$ cat config.mk
export PLATFORM = ihp-sg13g2
export DESIGN_NAME = digit_frame_ctrl
export DESIGN_NICKNAME = d
export VERILOG_FILES = /design/src/rtl/digit_pkg.sv /design/src/rtl/ascii_to_nibble.sv /design/src/rtl/digit_frame_ctrl.sv
export SDC_FILE = /design/constraint.sdc
export NUM_CORES = 1
export LEC_CHECK = 0
export BUFFER_PORTS_ARGS = -buffer_cell sg13g2_buf_4
export CAP_MARGIN = 15
export CORE_MARGIN = 22
export CORE_UTILIZATION = 35
export CTS_CLUSTER_SIZE = 5
export DETAILED_ROUTE_END_ITERATION = 10
export PLACE_DENSITY = 0.6
export SYNTH_ARGS = -nofsm -noshare
export SYNTH_HDL_FRONTEND = slang
export SYNTH_HIERARCHICAL = 1
export SYNTH_SLANG_ARGS = --single-unit
$ cat constraint.sdc
create_clock -name clk -period 2.9 [get_ports clk]
set_input_delay 0.145 -clock clk [delete_from_list [all_inputs] [get_ports clk]]
set_output_delay 0.145 -clock clk [all_outputs]
set_load 0.02 [all_outputs]
$ cat src/rtl/digit_pkg.sv
// Shared types and constants for the four-digit display frame controller.
package digit_pkg;
  typedef enum logic [1:0] {ST_IDLE, ST_STAGING, ST_COMMIT} state_t;

  localparam int NUM_DIGITS = 4;

  localparam logic [2:0] SEL_DIG0   = 3'd0;
  localparam logic [2:0] SEL_DIG1   = 3'd1;
  localparam logic [2:0] SEL_DIG2   = 3'd2;
  localparam logic [2:0] SEL_DIG3   = 3'd3;
  localparam logic [2:0] SEL_COMMIT = 3'd4;

  localparam logic [7:0] ASCII_ZERO  = 8'h30;
  localparam logic [7:0] ASCII_A     = 8'h41;
  localparam logic [7:0] ASCII_SPACE = 8'h20;

  localparam logic [NUM_DIGITS-1:0][3:0] RST_DIGITS = {4'd4, 4'd3, 4'd2, 4'd1};

  typedef struct packed {
    logic       valid;
    logic       blank;
    logic [3:0] nibble;
  } conv_t;
endpackage

$ cat src/rtl/ascii_to_nibble.sv
// Combinational ASCII hex/space to {valid, blank, nibble} conversion.
module ascii_to_nibble
  import digit_pkg::*;
(
  input  logic [7:0] data,
  output conv_t      conv
);
  always_comb begin
    conv = '0;
    if (data >= ASCII_ZERO && data <= ASCII_ZERO + 8'd9) begin
      conv.valid  = 1'b1;
      conv.nibble = data[3:0];
    end else if (data >= ASCII_A && data <= ASCII_A + 8'd5) begin
      // 'A' has low nibble 1, so +9 lands on 0xA
      conv.valid  = 1'b1;
      conv.nibble = data[3:0] + 4'd9;
    end else if (data == ASCII_SPACE) begin
      conv.valid = 1'b1;
      conv.blank = 1'b1;
    end
  end
endmodule

$ cat src/rtl/digit_frame_ctrl.sv
// Shadow/committed four-digit frame with atomic commit, staging timeout and
// time-multiplexed scan onto a shared seven-segment digit bus.
module digit_frame_ctrl
  import digit_pkg::*;
#(
  parameter int SCAN_DIV = 50000,
  parameter int TIMEOUT  = 1000000
) (
  input  logic       clk,
  input  logic       reset,
  input  logic       wr_en,
  input  logic [2:0] select,
  input  logic [7:0] data,
  output logic [3:0] digit0,
  output logic [3:0] digit1,
  output logic [3:0] digit2,
  output logic [3:0] digit3,
  output logic [3:0] blank,
  output logic [3:0] scan_nibble,
  output logic [3:0] an,
  output logic       busy,
  output logic       err_char,
  output logic       err_timeout
);
  localparam int TW = $clog2(TIMEOUT);
  localparam int SW = $clog2(SCAN_DIV);
  localparam logic [TW-1:0] TMO_MAX  = TW'(TIMEOUT - 1);
  localparam logic [SW-1:0] SLOT_MAX = SW'(SCAN_DIV - 1);

  state_t                           state;
  logic [NUM_DIGITS-1:0][3:0]       shadow, commit_dig;
  logic [NUM_DIGITS-1:0]            shadow_blk, commit_blk;
  logic [TW-1:0]                    tmo_cnt;
  conv_t                            conv;
  logic                             dig_wr, cmt_wr;

  ascii_to_nibble u_conv (.data(data), .conv(conv));

  assign dig_wr = wr_en && (select <= SEL_DIG3);
  assign cmt_wr = wr_en && (select == SEL_COMMIT);

  always_ff @(posedge clk) begin
    if (reset) begin
      state       <= ST_IDLE;
      busy        <= 1'b0;
      err_char    <= 1'b0;
      err_timeout <= 1'b0;
      tmo_cnt     <= '0;
      shadow      <= RST_DIGITS;
      shadow_blk  <= '0;
      commit_dig  <= RST_DIGITS;
      commit_blk  <= '0;
    end else begin
      err_char    <= dig_wr && !conv.valid;
      err_timeout <= 1'b0;
      if (tmo_cnt != TMO_MAX) tmo_cnt <= tmo_cnt + 1'b1;
      if (dig_wr) tmo_cnt <= '0;
      if (dig_wr && conv.valid) begin
        shadow[select[1:0]]     <= conv.nibble;
        shadow_blk[select[1:0]] <= conv.blank;
      end
      case (state)
        ST_IDLE: begin
          if (dig_wr) begin
            state <= ST_STAGING; busy <= 1'b1;
          end else if (cmt_wr) begin
            state <= ST_COMMIT;  busy <= 1'b0;
          end
        end
        ST_STAGING: begin
          if (cmt_wr) begin
            state <= ST_COMMIT; busy <= 1'b0;
          end else if (!dig_wr && tmo_cnt == TMO_MAX) begin
            // abandon the half-built frame
            state       <= ST_IDLE;
            busy        <= 1'b0;
            shadow      <= commit_dig;
            shadow_blk  <= commit_blk;
            err_timeout <= 1'b1;
          end
        end
        ST_COMMIT: begin
          // copy reads the pre-edge shadow, so a same-cycle write lands after it
          commit_dig <= shadow;
          commit_blk <= shadow_blk;
          if (dig_wr) begin
            state <= ST_STAGING; busy <= 1'b1;
          end else if (cmt_wr) begin
            state <= ST_COMMIT;  busy <= 1'b0;
          end else begin
            state <= ST_IDLE;    busy <= 1'b0;
          end
        end
        default: begin
          state <= ST_IDLE; busy <= 1'b0;
        end
      endcase
    end
  end

  logic [SW-1:0] slot_cnt;
  logic [1:0]    scan_idx;

  always_ff @(posedge clk) begin
    if (reset) begin
      slot_cnt <= '0;
      scan_idx <= '0;
    end else if (slot_cnt == SLOT_MAX) begin
      slot_cnt <= '0;
      scan_idx <= scan_idx + 2'd1;
    end else begin
      slot_cnt <= slot_cnt + 1'b1;
    end
  end

  assign digit0      = commit_dig[0];
  assign digit1      = commit_dig[1];
  assign digit2      = commit_dig[2];
  assign digit3      = commit_dig[3];
  assign blank       = commit_blk;
  assign scan_nibble = commit_dig[scan_idx];
  assign an          = commit_blk[scan_idx] ? 4'b1111 : ~(4'b0001 << scan_idx);
endmodule

Yosys cells after proc, flatten, opt, wreduce, memory -nomap -nowiden:

Index checks and enable logic that the tools add are counted.

* input port bits: 14
* flip-flop bits (word level): 83
* word-level logic and storage cells: 96

* shift operators: 1
* bitwise gates (word level): 2
* add/subtract/negate cells: 4
* eq/ne operators: 9
* order comparisons: 8
* mux-type cells: 40
* reduce and logical (&&, ||, !) cells: 15

Operators with widths (number)
* $mux W16: 4
* $mux W4: 9
* $add A20 B1 Y20 const B: 1
* $eq A20 B20 Y1 const B: 1
* $ne A20 B20 Y1 const B: 1
* $add A16 B1 Y16 const B: 1
* $bwmux W16: 1
* $eq A16 B16 Y1 const B: 1
* $mux W2: 7
* $mux W1: 12
* $bmux W4 S2: 1
* $demux W4 S2: 1
* $eq A8 B6 Y1 const B: 1
* $ge A8 B6 Y1 const B: 1
* $ge A8 B7 Y1 const B: 1
* $le A8 B6 Y1 const B: 1
* $le A8 B7 Y1 const B: 1
* $logic_and A1 B1 Y1: 8
* $lt A2 B3 Y1 const B: 2
* $ne A3 B3 Y1 const B: 2
* $pmux W2 S3: 1
* $add A4 B4 Y4 const B: 1
* $bwmux W4: 1
* $not A4 Y4: 1
* other kinds (16): 18

Longest topological paths before layout:

* word-level depth: 9
* mapped depth: 10
* mapped depth without buffers: 9

Modules after synthesis:

Netlist, hierarchy kept.

By module, submodules not included
* digit_frame_ctrl: cells each 416, area each 7410.0 um^2, instances 1
* ascii_to_nibble: cells each 27, area each 299.4 um^2, instances 1

Worst setup path before layout:

Ideal clock, no wire load.

* path kind: input -> register
* from: in data[0]
* to: reg shadow[11] (netlist name)
* data arrival time: 1.432 ns
* path buffers: 1
* stages on the path: 10
* data required time: 2.774 ns
* slack: 1.342 ns
* cells stage by stage: or4_1 -> nor4_2 -> a21oi_1 -> o21ai_1 -> nand3b_1 -> buf_1 -> nor3_1 -> mux2_1 -> nand2b_1 -> a21oi_1

RTL lines
* start: declaration: RTL line digit_frame_ctrl.sv:13 `input logic [7:0] data,`
* end signal: indexed assignment: RTL line digit_frame_ctrl.sv:59 `shadow[select[1:0]] <= conv.nibble;`
* end signal: assignment: RTL line digit_frame_ctrl.sv:77 `shadow <= commit_dig;`
* end: declaration: RTL line digit_frame_ctrl.sv:31 `logic [NUM_DIGITS-1:0][3:0] shadow, commit_dig;`

Worst setup path after layout:

* from: reg tmo_cnt[1]
* to: reg shadow[14] (netlist name)

* cells in the longest elaborated chain, start to end: 5

Ends and longest elaborated chain
* start: declaration: RTL line digit_frame_ctrl.sv:33 `logic [TW-1:0] tmo_cnt;`
* start signal: assignment: RTL line digit_frame_ctrl.sv:56 `if (tmo_cnt != TMO_MAX) tmo_cnt <= tmo_cnt + 1'b1;`
* $eq A20 B20 Y1: RTL line digit_frame_ctrl.sv:73 `end else if (!dig_wr && tmo_cnt == TMO_MAX) begin`
* $logic_and A1 B1 Y1: RTL line digit_frame_ctrl.sv:73
* $mux W16: RTL line digit_frame_ctrl.sv:73
* $mux W16: RTL line digit_frame_ctrl.sv:71 `if (cmt_wr) begin`
* $mux W16: RTL line digit_frame_ctrl.sv:62 `case (state)`

Every way passes these cells.
A chain may end at the register's enable or synchronous reset.

==> results.yml <==
run_status:
  outcome: "finished, violations left"
  failed_checks: "fanout limit"
place:
  dp_hpwl_mm: 10.5
  numPortBuffers: 44
  place_area_um2: 8910
  gp_congestion: 0.496
pwr:
  ir_drop_mv: 3.81
  p_leak_uw: 0.807
  cellPowerDensity_nw_per_um2: 289
synth:
  synth.most_common_cell: "dfrbpq_1"
  syn_inst: 443
  yosys.area.top_type: "dfrbpq_1"
  synth_top_area_share_pct: 52.1
  synth_warnings: 4
  seq_area_frac_synth_pct: 52.1
  synth-seq-cells: 82
  avgSynthCellArea_um2: 17.4
  ys_types: 33
  synth_area_leaders: "dfrbpq_1, nand2_1, mux2_1"
  ys.flop_type: "dfrbpq_1"
  syn_area_um2: 7710
  synthTopCellsByCount: "dfrbpq_1, nand2_1, nor2_1"
cells_and_area:
  final_area_um2: 9750
  fillCellCount: 1314
  drive_gt1_share_pct: 11.9
  n_antenna_cell: 0
  nets: 601
  syn2layout_area_growth_pct: 26.4
worst_setup_path:
  required_ps: 3070
  cpMaxStageDelayCell: "nor4_2"
  cpLargestDelayFamily: "simple AND/OR/NAND/NOR gates"
  endpoint_kind: "register"
  cp_common_cell: "buf_1"
  crit_chain: "and4_1 > nand3_1 > nor4_2 > buf_1 > buf_1 > a221oi_1 > o21ai_1"
  slowest_delay_ps: 400
  cp_max_fo: 8
  arrival_ps: 1930
  critPathKind: "register to register"
  crit_path_start_kind: "register"
  critPathBufInv: 2
clocking:
  cts_sinks: 82
  htree_levels: 4
  post-cts-setup-buffers: 0
  cts_root_buf: "buf_8"
  max-clock-path-buffers: 2
  clkTransAtPathRegs_ps: 30
  insertion_delay_ps: 300
  cts_made_buffers: 17
  cts_tree: "built"
sta:
  finClkSkew_ps: 8.63
  slew_headroom_pct: 82.0
  setup_viol: 0
  drv_fanout: 1
  grt_setup_unrepaired: "false"
  period_share_pct: 60.9
  timing.fmax_ghz: 0.567
  tns_ps: 0
  post-route-min-period_ps: 1770
  maxSlewViolCount: 0
  worst_pin_slew_ps: 450
  hold_violations: 0
hold_path:
  hp-class: "primary input to register"
routing:
  drc: 0
  drtPass1Iterations: 4
  vias: 3310
  wl_per_cell_um: 23.0
  initialDrtViolationCount: 155
  ant_nets: 0
  drt-total-wl_mm: 13.8
  viasPerCell: 5.53
floorplanning:
  core-area_um2: 21900
  die_w_um: 192
  die_area_um2: 37000
  die_height_um: 192
  num_rows: 39
  initial_core_util_pct: 35.3
  boundaryPins: 45
  taps: 0
global_route:
  grt_pass1_wl_mm: 22.0
  grt_usage_pct: 5.23
  antenna_found_initial: 0
  grt_max_degree: 17
  grt_pass1_vias: 3463
  grt_overflow: 0
flow_run:
  drv_cap: 0
==> metal layers <==
layer	share of wire [%]	up-vias	wire length (µm)	GRT usage, %
Metal5	0	-	0	0
Metal1	-	1795	-	-
Metal2	55	1492	7540	13.1
Metal3	44	23	6120	8.39
Metal4	0.96	0	133	0
==> per-stage QoR <==
stage	util, %	std cells	hold slack [ps]	worst slack [ps]	total power [µW]
final	44.6	599	53.2	1130	2820
after global routing	44.6	599	43.3	996	2890
after CTS	44.5	598	1.86	1140	2830
after detailed placement	40.7	567	295	921	1600
after global placement	40.7	567	291	988	1600
after floorplan	-	524	245	1340	1580
==> logic make-up (layout without fill, tap and decap cells) <==
| group | Yosys count | count (layout) | share of synthesized area (%) |
|---|---|---|---|
| muxes | 24 | 24 | 6.68 |
| DFF | 82 | 82 | 52.1 |
| buffers and inverters | 33 | 108 | 3.15 |
| xor gates and xnor gates | 31 | 31 | 5.84 |
| other | 1 | 82 | 0.0941 |
| AOI/OAI and AO/OA | 58 | 58 | 7.44 |
| and+or+nand+nor | 214 | 214 | 24.7 |
==> path summary, 6_finish.rpt <==
check        cells after the start         end  slack, ps  startpoint
max reg2reg                      7  shadow[14]       1130  tmo_cnt[1]
min reg2reg                      2   digit3[0]        300  shadow[12]
max                              7  shadow[14]       1130  tmo_cnt[1]
min                              3    state[1]         50       wr_en
==> worst reg2reg max path: cells and delay by family (launching register included) <==
family,cells,stage delay (ps)
buffers and inverters,2,400
and+or+nand+nor,3,820
AOI/OAI and AO/OA,2,180
DFF,1,240
==> what timing repair did <==
item / in CTS / in global routing
endpoints found under the hold margin: 0 / 1
hold buffers: 0 / 1
gates resized for setup: 0 / 0
==> registers in the layout, summed over array words and instances, names as in the netlist, 4 cells and up <==
register,cells
digit0,4
blank,4
digit3,4
digit2,4
shadow_blk,4
slot_cnt,16
tmo_cnt,20
digit1,4
shadow,16
==> layout by cell type (no fill, tap or decap), drive strengths merged, types with 4 or more instances in the layout <==
cell     n
or2      8
nand3b   4
nand3   13
buf     82
dfrbpq  82
nor4     6
o21ai    9
nor3    15
nor2    48
nand2   63
nand2b  27
inv     25
xor2    21
tiehi   82
mux2    20
a21o     4
nor2b    9
a221oi   6
nand4   11
mux4     4
a21oi   39
xnor2   10
==> area by class of cell <==
type | instances | area [µm²] | share of cell area [%]
inverters | 11 | 59.9 | 0.614
clock buffers | 17 | 749 | 7.69
clock inverters | 14 | 76.2 | 0.782
tie cells | 82 | 595 | 6.11
repair buffers | 66 | 807 | 8.28
multi-input cells | 327 | 3440 | 35.3
flip-flops and latches | 82 | 4020 | 41.2
==> report_power, final <==
group / total [µW] / internal [µW] / switching (µW)
registers: 1530 / 1520 / 5.83
logic: 66.3 / 23.3 / 42.9
clock network: 1220 / 840 / 384
total: 2820 / 2380 / 433
Power figures use the tool's default switching activity.
